### config.mk
export PLATFORM = asap7
export DESIGN_NAME = bus_interface
export DESIGN_NICKNAME = d
export VERILOG_FILES = /design/src/rtl/mips_bus_pkg.sv /design/src/rtl/byte_lane_align.sv /design/src/rtl/bus_interface.sv
export SDC_FILE = /design/constraint.sdc
export NUM_CORES = 1
export LEC_CHECK = 0
export ABC_AREA = 1
export BUFFER_PORTS_ARGS = -buffer_cell BUFx4_ASAP7_75t_R
export CELL_PAD_IN_SITES_DETAIL_PLACEMENT = 1
export CELL_PAD_IN_SITES_GLOBAL_PLACEMENT = 1
export CORE_UTILIZATION = 40
export CORNER = WC
export DETAILED_ROUTE_END_ITERATION = 8
export GPL_TIMING_DRIVEN = 0
export HOLD_SLACK_MARGIN = 8.0
export PLACE_DENSITY = 0.87
export SLEW_MARGIN = 20
export SYNTH_ARGS = -nofsm -noshare
export SYNTH_HDL_FRONTEND = slang
export SYNTH_SLANG_ARGS = --single-unit
### constraint.sdc
# times in ps, capacitances in fF
create_clock -name clk -period 610 [get_ports clk]
set_input_delay 122 -clock clk [delete_from_list [all_inputs] [get_ports clk]]
set_output_delay 122 -clock clk [all_outputs]
set_load 2 [all_outputs]
### src/rtl/mips_bus_pkg.sv
// Shared encodings for the CPU-to-Avalon load/store bridge: access sizes,
// controller states and the lane-qualification helpers.
package mips_bus_pkg;

    localparam logic [1:0] SZ_BYTE = 2'b00;
    localparam logic [1:0] SZ_HALF = 2'b01;
    localparam logic [1:0] SZ_WORD = 2'b10;
    localparam logic [1:0] SZ_RSVD = 2'b11;

    typedef enum logic [1:0] {
        IDLE = 2'b00,
        BUS  = 2'b01,
        RESP = 2'b10
    } state_e;

    // The reserved size code is reported as an error, just like a misaligned address.
    function automatic logic is_misaligned(input logic [1:0] size, input logic [1:0] offset);
        logic bad;
        case (size)
            SZ_BYTE: bad = 1'b0;
            SZ_HALF: bad = offset[0];
            SZ_WORD: bad = (offset != 2'b00);
            default: bad = 1'b1;
        endcase
        return bad;
    endfunction

    function automatic logic [3:0] byte_enable(input logic [1:0] size, input logic [1:0] offset);
        logic [3:0] be;
        case (size)
            SZ_BYTE: be = 4'b0001 << offset;
            SZ_HALF: be = 4'b0011 << offset;
            default: be = 4'b1111;
        endcase
        return be;
    endfunction

endpackage

### src/rtl/byte_lane_align.sv
// Little-endian lane steering: replicates store data across lanes, or pulls a
// load lane down to bit 0 with optional sign extension.
module byte_lane_align
    import mips_bus_pkg::*;
(
    input  logic        load_mode,
    input  logic [1:0]  size,
    input  logic [1:0]  offset,
    input  logic        sign_ext,
    input  logic [31:0] data_in,
    output logic [31:0] data_out
);

    logic [31:0] shifted;

    always_comb begin
        shifted  = data_in >> {offset, 3'b000};
        data_out = data_in;
        if (load_mode) begin
            case (size)
                SZ_BYTE: data_out = {{24{sign_ext & shifted[7]}}, shifted[7:0]};
                SZ_HALF: data_out = {{16{sign_ext & shifted[15]}}, shifted[15:0]};
                default: data_out = data_in;
            endcase
        end else begin
            // Replication lets the slave pick the active lanes via byteenable alone.
            case (size)
                SZ_BYTE: data_out = {4{data_in[7:0]}};
                SZ_HALF: data_out = {2{data_in[15:0]}};
                default: data_out = data_in;
            endcase
        end
    end

endmodule

### src/rtl/bus_interface.sv
// Single-outstanding bridge from the CPU load/store request port to an
// Avalon-MM master; all bus and response outputs are registered.
module bus_interface
    import mips_bus_pkg::*;
(
    input  logic        clk,
    input  logic        reset,
    input  logic        req_valid,
    input  logic        req_write,
    input  logic [31:0] req_addr,
    input  logic [1:0]  req_size,
    input  logic        req_signed,
    input  logic [31:0] req_wdata,
    output logic        req_ready,
    output logic        resp_valid,
    output logic [31:0] resp_data,
    output logic        resp_err,
    output logic [31:0] address,
    output logic        read,
    output logic        write,
    output logic [3:0]  byteenable,
    output logic [31:0] writedata,
    input  logic        waitrequest,
    input  logic [31:0] readdata
);

    state_e      state;
    logic [1:0]  offset_q;
    logic [1:0]  size_q;
    logic        signed_q;
    logic        write_q;
    logic [31:0] store_data;
    logic [31:0] load_data;

    byte_lane_align u_store_align (
        .load_mode (1'b0),
        .size      (req_size),
        .offset    (req_addr[1:0]),
        .sign_ext  (1'b0),
        .data_in   (req_wdata),
        .data_out  (store_data)
    );

    byte_lane_align u_load_align (
        .load_mode (1'b1),
        .size      (size_q),
        .offset    (offset_q),
        .sign_ext  (signed_q),
        .data_in   (readdata),
        .data_out  (load_data)
    );

    assign req_ready = (state == IDLE);

    // Bus outputs are loaded at acceptance so they are valid for the whole BUS
    // state, and held untouched while the slave stalls with waitrequest.
    always_ff @(posedge clk or negedge reset) begin
        if (!reset) begin
            state      <= IDLE;
            offset_q   <= 2'b00;
            size_q     <= SZ_BYTE;
            signed_q   <= 1'b0;
            write_q    <= 1'b0;
            address    <= 32'h0;
            read       <= 1'b0;
            write      <= 1'b0;
            byteenable <= 4'h0;
            writedata  <= 32'h0;
            resp_valid <= 1'b0;
            resp_err   <= 1'b0;
            resp_data  <= 32'h0;
        end else begin
            resp_valid <= 1'b0;
            case (state)
                IDLE: begin
                    if (req_valid) begin
                        offset_q <= req_addr[1:0];
                        size_q   <= req_size;
                        signed_q <= req_signed;
                        write_q  <= req_write;
                        if (is_misaligned(req_size, req_addr[1:0])) begin
                            state      <= RESP;
                            resp_valid <= 1'b1;
                            resp_err   <= 1'b1;
                            resp_data  <= 32'h0;
                        end else begin
                            state      <= BUS;
                            address    <= {req_addr[31:2], 2'b00};
                            read       <= ~req_write;
                            write      <= req_write;
                            byteenable <= byte_enable(req_size, req_addr[1:0]);
                            writedata  <= store_data;
                        end
                    end
                end
                BUS: begin
                    if (!waitrequest) begin
                        state      <= RESP;
                        read       <= 1'b0;
                        write      <= 1'b0;
                        byteenable <= 4'h0;
                        resp_valid <= 1'b1;
                        resp_err   <= 1'b0;
                        resp_data  <= write_q ? 32'h0 : load_data;
                    end
                end
                RESP: begin
                    state <= IDLE;
                end
                default: begin
                    state <= IDLE;
                end
            endcase
        end
    end

endmodule

### Word-level counts from Yosys, hierarchy flattened

Index checks and enable logic that the tools add are counted.

| cells by class | value |
|---|---|
| muxes and demuxes | 33 |
| bitwise gates (word level) | 4 |
| shift operators | 3 |
| reductions and logical operators | 10 |
| eq/ne operators | 8 |

Operators by type and width:

| kind | number |
|---|---|
| $pmux 32 s2 | 3 |
| $mux 32 | 4 |
| $shr 32x5->16 | 1 |
| $pmux 4 s2 | 2 |
| $mux 1 | 12 |
| $mux 4 | 3 |
| $pmux 1 s2 | 4 |
| $reduce_and 4->1 | 2 |
| $eq 2x1->1 const B | 3 |
| $logic_not 2->1 | 3 |
| $mux 2 | 3 |
| $ne 2x2->1 const B | 3 |
| $pmux 2 s2 | 1 |
| $reduce_and 2->1 | 2 |
| $reduce_bool 2->1 | 2 |
| $shl 1x2->4 const A | 1 |
| $shl 2x2->4 const A | 1 |
| $pmux 1 s3 | 1 |
| $reduce_and 3->1 | 1 |
| $and 1x1->1 | 2 |
| $eq 2x2->1 const B | 1 |
| $ne 2x1->1 const B | 1 |
| $not 1->1 | 2 |

| word-level totals | value |
|---|---|
| register bits after elaboration | 110 |
| input port bits | 104 |
| output and inout port bits | 105 |
| word-level logic and storage cells | 71 |

### Depth between registers and ports, before layout

Gate-level depths: netlist of the first run.

| logic depth | value |
|---|---|
| word-level depth | 7 |
| gate-level depth with buffers | 9 |
| gate-level depth less buffers | 6 |

### Hierarchy

A second synthesis of the first run with hierarchy kept.

| second synthesis, totals | value |
|---|---|
| cells, all modules | 1,002 |
| area total of the unflattened synthesis | 122.909 um^2 |

By module, submodules not included:

| module | cells an instance | seq. area each (um^2) | area an instance (um^2) | instances |
|---|---|---|---|---|
| bus_interface | 578 | 41.699 | 80.686 | 1 |
| byte_lane_align | 212 | 0.000 | 21.112 | 2 |

### Worst setup path before layout of the first run

OpenSTA, ideal clock, no wires.

| path | value |
|---|---|
| path type | input-to-reg |
| start | input req_size[1] |
| end | register address[10] |
| setup time | 34.1 ps |
| cell stages on the path | 7 |
| data arrival time | 374.3 ps |
| setup slack | 201.6 ps |
| path buffers | 3 |
| data required time | 575.9 ps |
| cell sequence | INVx1 -> AND3x1 -> OR3x1 -> BUFx3 -> BUFx6f -> BUFx2 -> OA21x2 |

| between the ends | value |
|---|---|
| cells in the longest elaborated chain, start to end | 6 |
| elaborated cells between the ends (all ways) | 8 |
| classes of those cells | eq/ne: 2; mux: 3; bitwise: 1; reduce/logical: 2 |

RTL lines:

| element | RTL line | text |
|---|---|---|
| start: declaration | bus_interface.sv:11 | `input logic [1:0] req_size,` |
| $eq 2x2->1 (tied with other cells) | mips_bus_pkg.sv:19 | `case (size)` |
| $pmux 1 s3 * | mips_bus_pkg.sv:19 |  |
| $mux 1 * | bus_interface.sv:76 | `if (req_valid) begin` |
| $mux 1 * | bus_interface.sv:74 | `case (state)` |
| $not 1->1 (no line) * | -- |  |
| $reduce_and 3->1 (no line) * | -- |  |
| end signal: assignment | bus_interface.sv:88 | `address <= {req_addr[31:2], 2'b00};` |
| end: declaration | bus_interface.sv:18 | `output logic [31:0] address,` |

Mark *: on every way between the ends. The rest lies on a longest branch, timed or not. The select of a mux whose other input is x is not followed.
A chain may end at the register's enable or synchronous reset.

### Final worst setup path of the first run

| path | value |
|---|---|
| start | register state[1] |
| end | output req_ready |

| between the ends | value |
|---|---|
| cells in the longest elaborated chain, start to end | 1 |

RTL lines:

| element | RTL line | text |
|---|---|---|
| start: declaration | bus_interface.sv:27 | `state_e state;` |
| start signal: assignment | bus_interface.sv:59 | `state <= IDLE;` |
| start signal: assignment | bus_interface.sv:82 | `state <= RESP;` |
| start signal: assignment | bus_interface.sv:87 | `state <= BUS;` |
| $logic_not 2->1 | bus_interface.sv:53 | `assign req_ready = (state == IDLE);` |
| end: declaration | bus_interface.sv:14 | `output logic req_ready,` |

Every way passes these cells.

==> key figures, run 1 <==
Run status
  • Status: completed

Detailed routing
  • Initial DRC count: 62
  • Drt first pass iters: 3
  • Routed Antenna Nets: 0
  • Vias post-DR: 7375
  • Vias per cell: roughly 6.2
  • Total wire length: 2450 um
  • DRC viols: 0
  • Mean routed wirelength per cell: 2.05 um

Critical path
  • CP endpoint: req_ready
  • Setup CP Type: register to output pin
  • CP delay by family, top: flip-flops
  • Max incr delay on CP: 124 ps
  • Worst EP arrival: 337 ps
  • FF-to-FF setup slack: 162 ps
  • CP Cell Sequence: NAND2x2 -> INVx3 -> BUFx4
  • Worst setup startpoint: state[1]
  • CP required: 488 ps
  • Critical Path Slowest Stage Cell: DFFASRHQNx1
  • Critical path depth: 3
  • CP bufs+invs: 2
  • R2r endpoint: resp_data[18]
  • Worst Reg2Reg Path Length in Cells: 8
  • CP Max Fanout: 3
  • RR Startpoint: state[1]
  • Startpoint class of the critical path: register
  • Setup crit end kind: output pin

Finish
  • Most frequent cells in the layout: BUFx4, INVx1, DFFASRHQNx1, TIEHIx1, OAI21x1
  • Layout Area Growth over Synthesis: 34.2%
  • Fillers: 1758
  • N_diodes: 0
  • Share of cells above drive strength 1: 32.6%
  • Final net count: 1178
  • Storage cell area: 41.7 um^2
  • Multi-input gate area: approximately 44 um^2
  • Most common cell after layout, fill and taps aside: BUFx4
  • Layout Cells excl Fill: 1193

STA
  • Worst hold margin: 20.7 ps
  • Final worst setup slack: 151 ps
  • Fmax: 2180 MHz
  • Tmin final: 459 ps
  • Final number of hold-violating endpoints: 0
  • Final setup fails: 0
  • Unrepaired setup endpoints after global routing: no
  • Relative slew margins: 45.2%
  • Setup TNS: 0 ps
  • Slew @ Worst Pin: around 180 ps
  • Setup Skew: 10.5 ps
  • Period utilisation layout: 75.2%
  • Slew Viols, Final: 0

Power and ir drop
  • Clock network power share: 10.8%
  • Net Sw Power: a little under 0.0004 W
  • VDD IR max: 2370 uV
  • Gate power share: 57.4%
  • Sw frac: 41.3%
  • Pwr Density: 7260 mW/mm^2
  • Register share of total power: about a third
  • Leakage: 1380 nW
  • Cell internal pwr: roughly 0.00055 W

Clock tree
  • Largest buffer count on any clock path: 2
  • Hold Buf Count CTS: 1
  • CTS tree: built
  • Clock sink total: 110
  • Clock Latency Late Sink: 104 ps
  • Clock Pin Slew Worst Setup and Hold Paths: between 50 and 60 ps
  • Cts repair resizes: 0
  • Clock buffers created by TritonCTS: 9
  • Post-CTS setup buffers: 0
  • Clock root cell: BUFx4
  • H-tree levels: 3

Placement
  • Dpl hpwl: 2030 um
  • Dpl ws: 124 ps
  • Port Buffers: 206
  • Final Wtd Congestion: about 0.55
  • Placed cells: 1176

Global routing
  • Largest net degree at the start of global routing: 43
  • Global-route usage over all layers: 9.80%
  • Overflow after GRT: 0
  • First-pass GRT wire length: 3810 um
  • Vias in the first global route: 7364

Die
  • Initial Util: 40.6%
  • Total die area: 308 um^2
  • Total core area: 239 um^2
  • Die height: roughly 18 um
  • Num rows: 57
  • Die W: 17.6 um
  • Top-Level Pins: 209

Logic synthesis
  • Avg Inst Size Synth: roughly 0.13 um^2
  • Yosys warns: 1
  • Unique masters post-synth: 28
  • Post-Syn Instances: 743
  • Mapped Area: around 97 um^2
  • Yosys reg bits: 110
  • Seq/Total Area, Yosys: between 40% and 50%

Flow run
  • MaxCap Viol Count: 0

Worst hold path
  • Min-Delay Path Class: input pin to asynchronous set/reset pin
## sequential cells by signal, summed over array words and instances (netlist names)
register and count:
state 2, address 30, resp_data 32, offset_q 2
byteenable 4, write_q 1, resp_err 1, size_q 2
writedata 32, resp_valid 1, read 1, signed_q 1
write 1
## worst min path at each step
stage,from,to,slack [ps]
5_1_grt,reset,resp_data[5],14
2_1_floorplan,resp_data[0],resp_data[0],79
4_1_cts,reset,resp_data[20],17
3_3_place_gp,resp_data[3],resp_data[3],81
6_report,reset,resp_data[20],21
3_5_place_dp,resp_data[4],resp_data[4],82
## final cells by class
type                       instances  share of cell area, %
buffer                            47                   3.30
clock buffer                       9                  0.707
clock inverter                     7                   1.40
inverter                         157                   5.38
multi-input combinational        427                   33.7
sequential                       110                   32.1
tap                              114                   2.56
tie                              112                   3.77
timing repair buffer             210                   17.1
## worst reg2reg max path: cells and delay by family (launching register included)
| kind | cells | stage delay (ps) |
|---|---|---|
| flops | 1 | 124 |
| buf+inv | 3 | 140 |
| compound gates | 2 | 46 |
| simple gates | 3 | 105 |
## synth_stat cells (all sizes together)
cell type  number  area share [%]
OR2             1           0.090
AND2           11            0.99
OA211           8            0.96
TIELO           1           0.045
DFFASRHQN     110              43
AO21           45             4.1
OR3             3            0.27
AOI21          13             1.6
NOR3           18             3.1
TIEHI           1           0.045
OA21           51             5.4
NAND2          91             8.3
AND3            8            0.72
BUF            47             4.4
NOR2           72             6.6
OAI21          95              11
OAI22          11             1.7
INV           157             7.2
## cells by family after synthesis
| family | Yosys count | synth area share [%] |
|---|---|---|
| flip-flops | 110 | 43.1 |
| AND/OR/NAND/NOR | 204 | 20.1 |
| AO/OA/AOI/OAI | 223 | 25.1 |
| other | 2 | 0.0904 |
| buffers and inverters | 204 | 11.6 |
## power groups by stage
stage | clock network (W) | registers, W | logic [W]
detailed placement | 0 | 0.000306 | 0.000545
global route | 0.000108 | 0.000305 | 0.000569
floorplan | 0 | 0.000300 | 0.000362
finish | 0.000102 | 0.000300 | 0.000541
CTS | 0.000104 | 0.000301 | 0.000547
global placement | 0 | 0.000304 | 0.000539
## per-layer routing
| metal | wire, um | GRT usage, % |
|---|---|---|
| M2 | 900 | 22.0 |
| M3 | 1170 | 19.6 |
| M4 | 207 | 2.42 |
| M5 | 165 | 4.17 |
| M6 | 0 | 0 |
| M7 | 0 | 0 |
## per-stage QoR
stage	utilization (%)	area, um^2	total power [W]
2_1_floorplan	-	102	0.000663
3_3_place_gp	52.8	126	0.000843
3_5_place_dp	53.3	127	0.000851
4_1_cts	54.5	130	0.000952
5_1_grt	54.5	130	0.000982
6_report	54.5	130	0.000944
Power figures use the tool's default switching activity.
==> run 2, diff against run 1 <==
==> constraint.sdc (replaced) <==
# times in ps, capacitances in fF
create_clock -name clk -period 449 [get_ports clk]
set_input_delay 89.8 -clock clk [delete_from_list [all_inputs] [get_ports clk]]
set_output_delay 89.8 -clock clk [all_outputs]
set_load 2 [all_outputs]
==> run 2 against run 1 <==
Net effect: clock power rose by 35%; sequential power rose by 36%; global-route usage barely moved; total power rose by 36%; largest power group unchanged; clock skew fell by 0.31 ps; design area rose by 0.77%.
==> key figures, run 2 (synthesized netlist as in run 1, its figures left out) <==
Clock tree
  • Clock Pin Slew Worst Setup and Hold Paths: 58 ps
  • Clock buffers created by TritonCTS: 9
  • Largest buffer count on any clock path: 2
  • Clock Latency Late Sink: 103 ps
  • Clock sink total: 110
  • CTS tree: built
  • H-tree levels: 3
  • Clock root cell: BUFx4

Critical path
  • Setup crit end kind: register
  • CP required: around 530 ps
  • FF-to-FF setup slack: 8 ps
  • Startpoint class of the critical path: register
  • Critical Path Slowest Stage Cell: DFFASRHQNx1
  • Setup CP Type: register to register
  • Worst EP arrival: 517 ps
  • CP Cell Sequence: NAND2x2 -> INVx3 -> NAND2x2 -> OR3x1 -> BUFx3 -> BUFx6f -> BUFx6f -> NAND2x1 -> OA21x2
  • CP Max Fanout: 10
  • Max incr delay on CP: 119 ps

Die
  • Die height: 17.6 um
  • Initial Util: 40.6%
  • Num rows: 57
  • Total core area: between 200 and 250 um^2
  • Die W: ~18 um
  • Top-Level Pins: 209
  • Total die area: 308 um^2

Power and ir drop
  • VDD IR max: 3420 uV
  • Pwr Density: 9830 mW/mm^2
  • Cell internal pwr: 0.000754 W
  • Clock network power share: approximately a tenth
  • Register share of total power: 31.7%
  • Gate power share: 57.5%
  • Net Sw Power: 0.000532 W
  • Leakage: between 1000 and 1500 nW
  • Total Power: around 0.0013 W
  • Sw frac: 41.3%

Global routing
  • Busiest grt layer: M2
  • M4 global-route usage: 2.40%
  • M2 GRT Util: 21.9%
  • Global-route usage over all layers: 9.81%
  • Vias in the first global route: 7385
  • First-pass GRT wire length: approximately 3800 um
  • Largest net degree at the start of global routing: 43
  • Overflow after GRT: 0
  • M3 usage: roughly a fifth

Detailed routing
  • Initial DRC count: 38
  • Vias per cell: between 6 and 7
  • Vias post-DR: 7453
  • DRC viols: 0
  • Total wire length: ~2500 um
  • Routed Antenna Nets: 0
  • Drt first pass iters: 2
  • Mean routed wirelength per cell: roughly 2.1 um

Placement
  • Placement Cell Area: between 100 and 150 um^2
  • Final Wtd Congestion: ~0.55
  • Dpl hpwl: 2030 um
  • Dpl ws: -4.91 ps
  • Port Buffers: 206

Finish
  • Most frequent cells in the layout: BUFx4, INVx1, DFFASRHQNx1, TIEHIx1, OAI21x1
  • Finished layout cell area: 131 um^2
  • Fillers: 1770
  • Largest registers: resp_data: 32 flops, writedata: 32 flops, address: 30 flops
  • N_diodes: 0
  • Final net count: 1188
  • Share of cells above drive strength 1: ~33%
  • Layout Area Growth over Synthesis: 35.2%
  • Most common cell after layout, fill and taps aside: BUFx4

STA
  • Relative slew margins: between 40 and 50%
  • Unrepaired setup endpoints after global routing: yes
  • Tmin final: 441 ps
  • Worst hold margin: roughly 16 ps
  • Period utilisation layout: 98.2%
  • Setup TNS: 0 ps
  • Final worst setup slack: 8.29 ps
  • Setup Skew: 10.2 ps
  • Final setup fails: 0
  • Fmax: 2270 MHz
  • Final number of hold-violating endpoints: 0
  • Slew Viols, Final: 0
  • Slew @ Worst Pin: 175 ps

Run status
  • Status: completed

Worst hold path
  • Min-Delay Path Class: input pin to asynchronous set/reset pin

Flow run
  • MaxCap Viol Count: 0
run 2: cell types whose count changed in the layout (fill, tap and decap cells not counted), sizes merged:
| cell | previous run | this run |
|---|---|---|
| BUF | 266 | 276 |
run 2: final cells by class:
type	count	area [um^2]	area share [%]
well taps	114	3.32	2.54
inverters	157	7.00	5.35
flip-flops and latches	110	41.7	31.9
multi-input cells	427	43.7	33.4
tie cells	112	4.90	3.74
clock inverters	7	1.82	1.39
plain buffers	47	4.48	3.42
clock buffers	9	0.919	0.702
repair buffers	220	23.0	17.6
run 2: power by group through the flow:
stage | registers [W] | logic [W] | clock network (W)
finish | 0.000408 | 0.000740 | 0.000138
global route | 0.000414 | 0.000778 | 0.000146
CTS | 0.000409 | 0.000744 | 0.000141
detailed placement | 0.000415 | 0.000741 | 0
floorplan | 0.000408 | 0.000492 | 0
global placement | 0.000413 | 0.000731 | 0
run 2: path summary, 6_finish.rpt:
path                              start            end  cells past startpoint
setup / recovery               state[1]    address[26]                      9
hold / removal                    reset  resp_data[20]                      3
setup reg to reg               state[1]    address[26]                      9
hold reg to reg            resp_data[5]   resp_data[5]                      1
max in group asynchronous         reset   writedata[0]                      5
min in group clk            waitrequest       state[0]                      3
run 2: layer usage:
layer  wire length, um  vias to the layer above  part of all wire [%]
M1                   -                     2866                     -
M2                 905                     4015                    37
M3                1200                      411                    48
M4                 200                      161                   8.1
M5                 168                        0                   6.8
M6                   0                        0                     0
M7                   0                        -                     0
run 2: repair_timing:
action / CTS / global route
resized for setup: 0 / 9
setup buffers: 0 / 1
setup endpoints to repair: 0 / 68
endpoints found under the hold margin: 46 / 7
hold buffers: 3 / 7
run 2: stage by stage:
stage               utilization [%]  instances
CTS                            54.5       1195
global placement               52.8       1173
detailed placement             53.3       1176
finish                         54.9       1203
floorplan                         -        853
global route                   54.9       1203
run 2: worst max-delay path, delay by kind of cell (launching register included):
family,cells,cell delay [ps]
AND/OR/NAND/NOR,4,120
AO/OA/AOI/OAI,1,35
buffers and inverters,4,134
flip-flops,1,119
==> run 3, diff against run 2 <==
==> constraint.sdc (replaced) <==
# times in ps, capacitances in fF
create_clock -name clk -period 490 [get_ports clk]
set_input_delay 98 -clock clk [delete_from_list [all_inputs] [get_ports clk]]
set_output_delay 98 -clock clk [all_outputs]
set_load 2 [all_outputs]
==> run 3 against run 2 <==
Net effect: clock-buffer cell count is the same; non-clock buffer count shrank 8; register-to-register slack better by 33 ps; sequential cell count did not move; design area shrank 0.66%; die area did not move; critical path depth shrank 1; clock skew up 0.28 ps; via count down 0.99%; sequential share of layout area up 0.21 points.
==> key figures, run 3 (synthesized netlist as in run 1, its figures left out) <==
Detailed routing
  • Vias post-DR: ~7400
  • DR top layer: M5
  • Routed Antenna Nets: 0
  • Wire length on M4: 197 um
  • WL M2: 903 um
  • Vias per cell: 6.17
  • Total wire length: 2440 um
  • Initial DRC count: 67
  • Mean routed wirelength per cell: 2.04 um
  • Drt first pass iters: 4
  • M3 Wirelength: 1170 um
  • DRC viols: 0

Flow run
  • MaxCap Viol Count: 0

Worst hold path
  • Min-Delay Path Class: input pin to register
  • Hold wc startpoint: req_addr[16]

Critical path
  • Startpoint class of the critical path: register
  • CP Max Fanout: 10
  • Worst setup startpoint: state[1]
  • RR Startpoint: state[1]
  • Critical Path Slowest Stage Cell: DFFASRHQNx1
  • CP required: 560 ps
  • Worst EP arrival: 519 ps
  • CP bufs+invs: 3
  • Max incr delay on CP: 124 ps
  • CP Cell Sequence: NAND2x2 -> INVx3 -> NAND2x2 -> AND2x2 -> BUFx3 -> BUFx2 -> OAI21x1 -> OAI21x1
  • Setup CP Type: register to register
  • Setup crit end kind: register
  • CP delay by family, top: buffers and inverters

Finish
  • Layout Area Growth over Synthesis: 34.3%
  • Most frequent cells in the layout: BUFx4, INVx1, DFFASRHQNx1, TIEHIx1, OAI21x1
  • Final net count: ~1200
  • Layout Cells excl Fill: about 1200
  • Share of cells above drive strength 1: 32.7%
  • Finished layout cell area: approximately 130 um^2
  • Fillers: 1761
  • Most common cell after layout, fill and taps aside: BUFx4
  • N_diodes: 0
  • Largest registers: resp_data: 32 flops, writedata: 32 flops, address: 30 flops

Placement
  • Port Buffers: 206
  • Final Wtd Congestion: 0.547
  • Placement Cell Area: 127 um^2
  • Dpl hpwl: 2030 um
  • Placed cells: 1176

STA
  • Period utilisation layout: 91.5%
  • Setup TNS: 0 ps
  • Tmin final: 448 ps
  • Relative slew margins: 45.4%
  • Worst hold margin: 23.8 ps
  • Final setup fails: 0
  • Slew @ Worst Pin: 175 ps
  • Setup Skew: between 10 and 15 ps
  • Slew Viols, Final: 0
  • Final number of hold-violating endpoints: 0
  • Unrepaired setup endpoints after global routing: no
  • Fmax: 2230 MHz

Die
  • Total die area: 308 um^2
  • Initial Util: between 40% and 50%
  • Top-Level Pins: 209
  • Num rows: 57
  • Die W: around 18 um
  • Die height: between 15 and 20 um
  • Total core area: 239 um^2

Clock tree
  • Clock buffers created by TritonCTS: 9
  • H-tree levels: 3
  • Clock root cell: BUFx4
  • Largest buffer count on any clock path: 2
  • Clock Latency Late Sink: 104 ps
  • CTS tree: built
  • Clock Pin Slew Worst Setup and Hold Paths: about 65 ps
  • Clock sink total: 110

Global routing
  • Global-route usage over all layers: under 10%
  • Largest net degree at the start of global routing: 43
  • First-pass GRT wire length: 3810 um
  • Overflow after GRT: 0
  • Vias in the first global route: 7385

Power and ir drop
  • VDD IR max: 2950 uV
  • Pwr Density: 9030 mW/mm^2
  • Leakage: between 1000 and 1500 nW
  • Total Power: 0.00117 W

Run status
  • Status: completed
## run 3: changes by cell type in the layout (fill, tap and decap cells not counted), sizes merged
| cell | change |
|---|---|
| BUF | -8 |
## run 3: layout make-up
type                    count  area, um^2  area share (%)
multi-input cells         427        43.7            33.6
flip-flops and latches    110        41.7            32.1
repair buffers            212        22.4            17.2
inverters                 157        6.98            5.37
tie cells                 112        4.90            3.77
plain buffers              47        4.29            3.30
well taps                 114        3.32            2.56
clock inverters             7        1.82            1.40
clock buffers               9       0.919           0.706
## run 3: final timing paths
kind / endpoint / slack [ps] / cells after the start
max: resp_data[18] / 42 / 8
min: address[16] / 24 / 2
max reg2reg: resp_data[18] / 42 / 8
min reg2reg: resp_data[5] / 79 / 1
max in group asynchronous: writedata[0] / 318 / 5
min in group asynchronous: resp_data[20] / 24 / 3
## run 3: per-stage QoR
| stage | util [%] | setup slack (ps) |
|---|---|---|
| 3_5_place_dp | 53.3 | 27.9 |
| 4_1_cts | 54.5 | 41.4 |
| 5_1_grt | 54.5 | 17.5 |
| 2_1_floorplan | - | 82.3 |
| 3_3_place_gp | 52.8 | 33.9 |
| 6_report | 54.5 | 41.5 |
## run 3: timing repair
item / 4_1_cts / 5_1_grt
hold buffers: 3 / 0
resized for setup: 0 / 0
setup buffers: 0 / 0
hold endpoints to repair: 8 / 0
## run 3: report_power, final
| group | switching, W | total [W] | internal [W] |
|---|---|---|---|
| registers | 0.0000482 | 0.000374 | 0.000325 |
| logic | 0.000350 | 0.000674 | 0.000323 |
| clock network | 0.0000873 | 0.000127 | 0.0000397 |
## run 3: metal layers
metal / GRT usage, % / vias to the layer above
M7: 0 / -
M5: 4.17 / 0
M1: - / 2850
M3: 19.7 / 399
M6: 0 / 0
M4: 2.40 / 164
M2: 21.9 / 3966
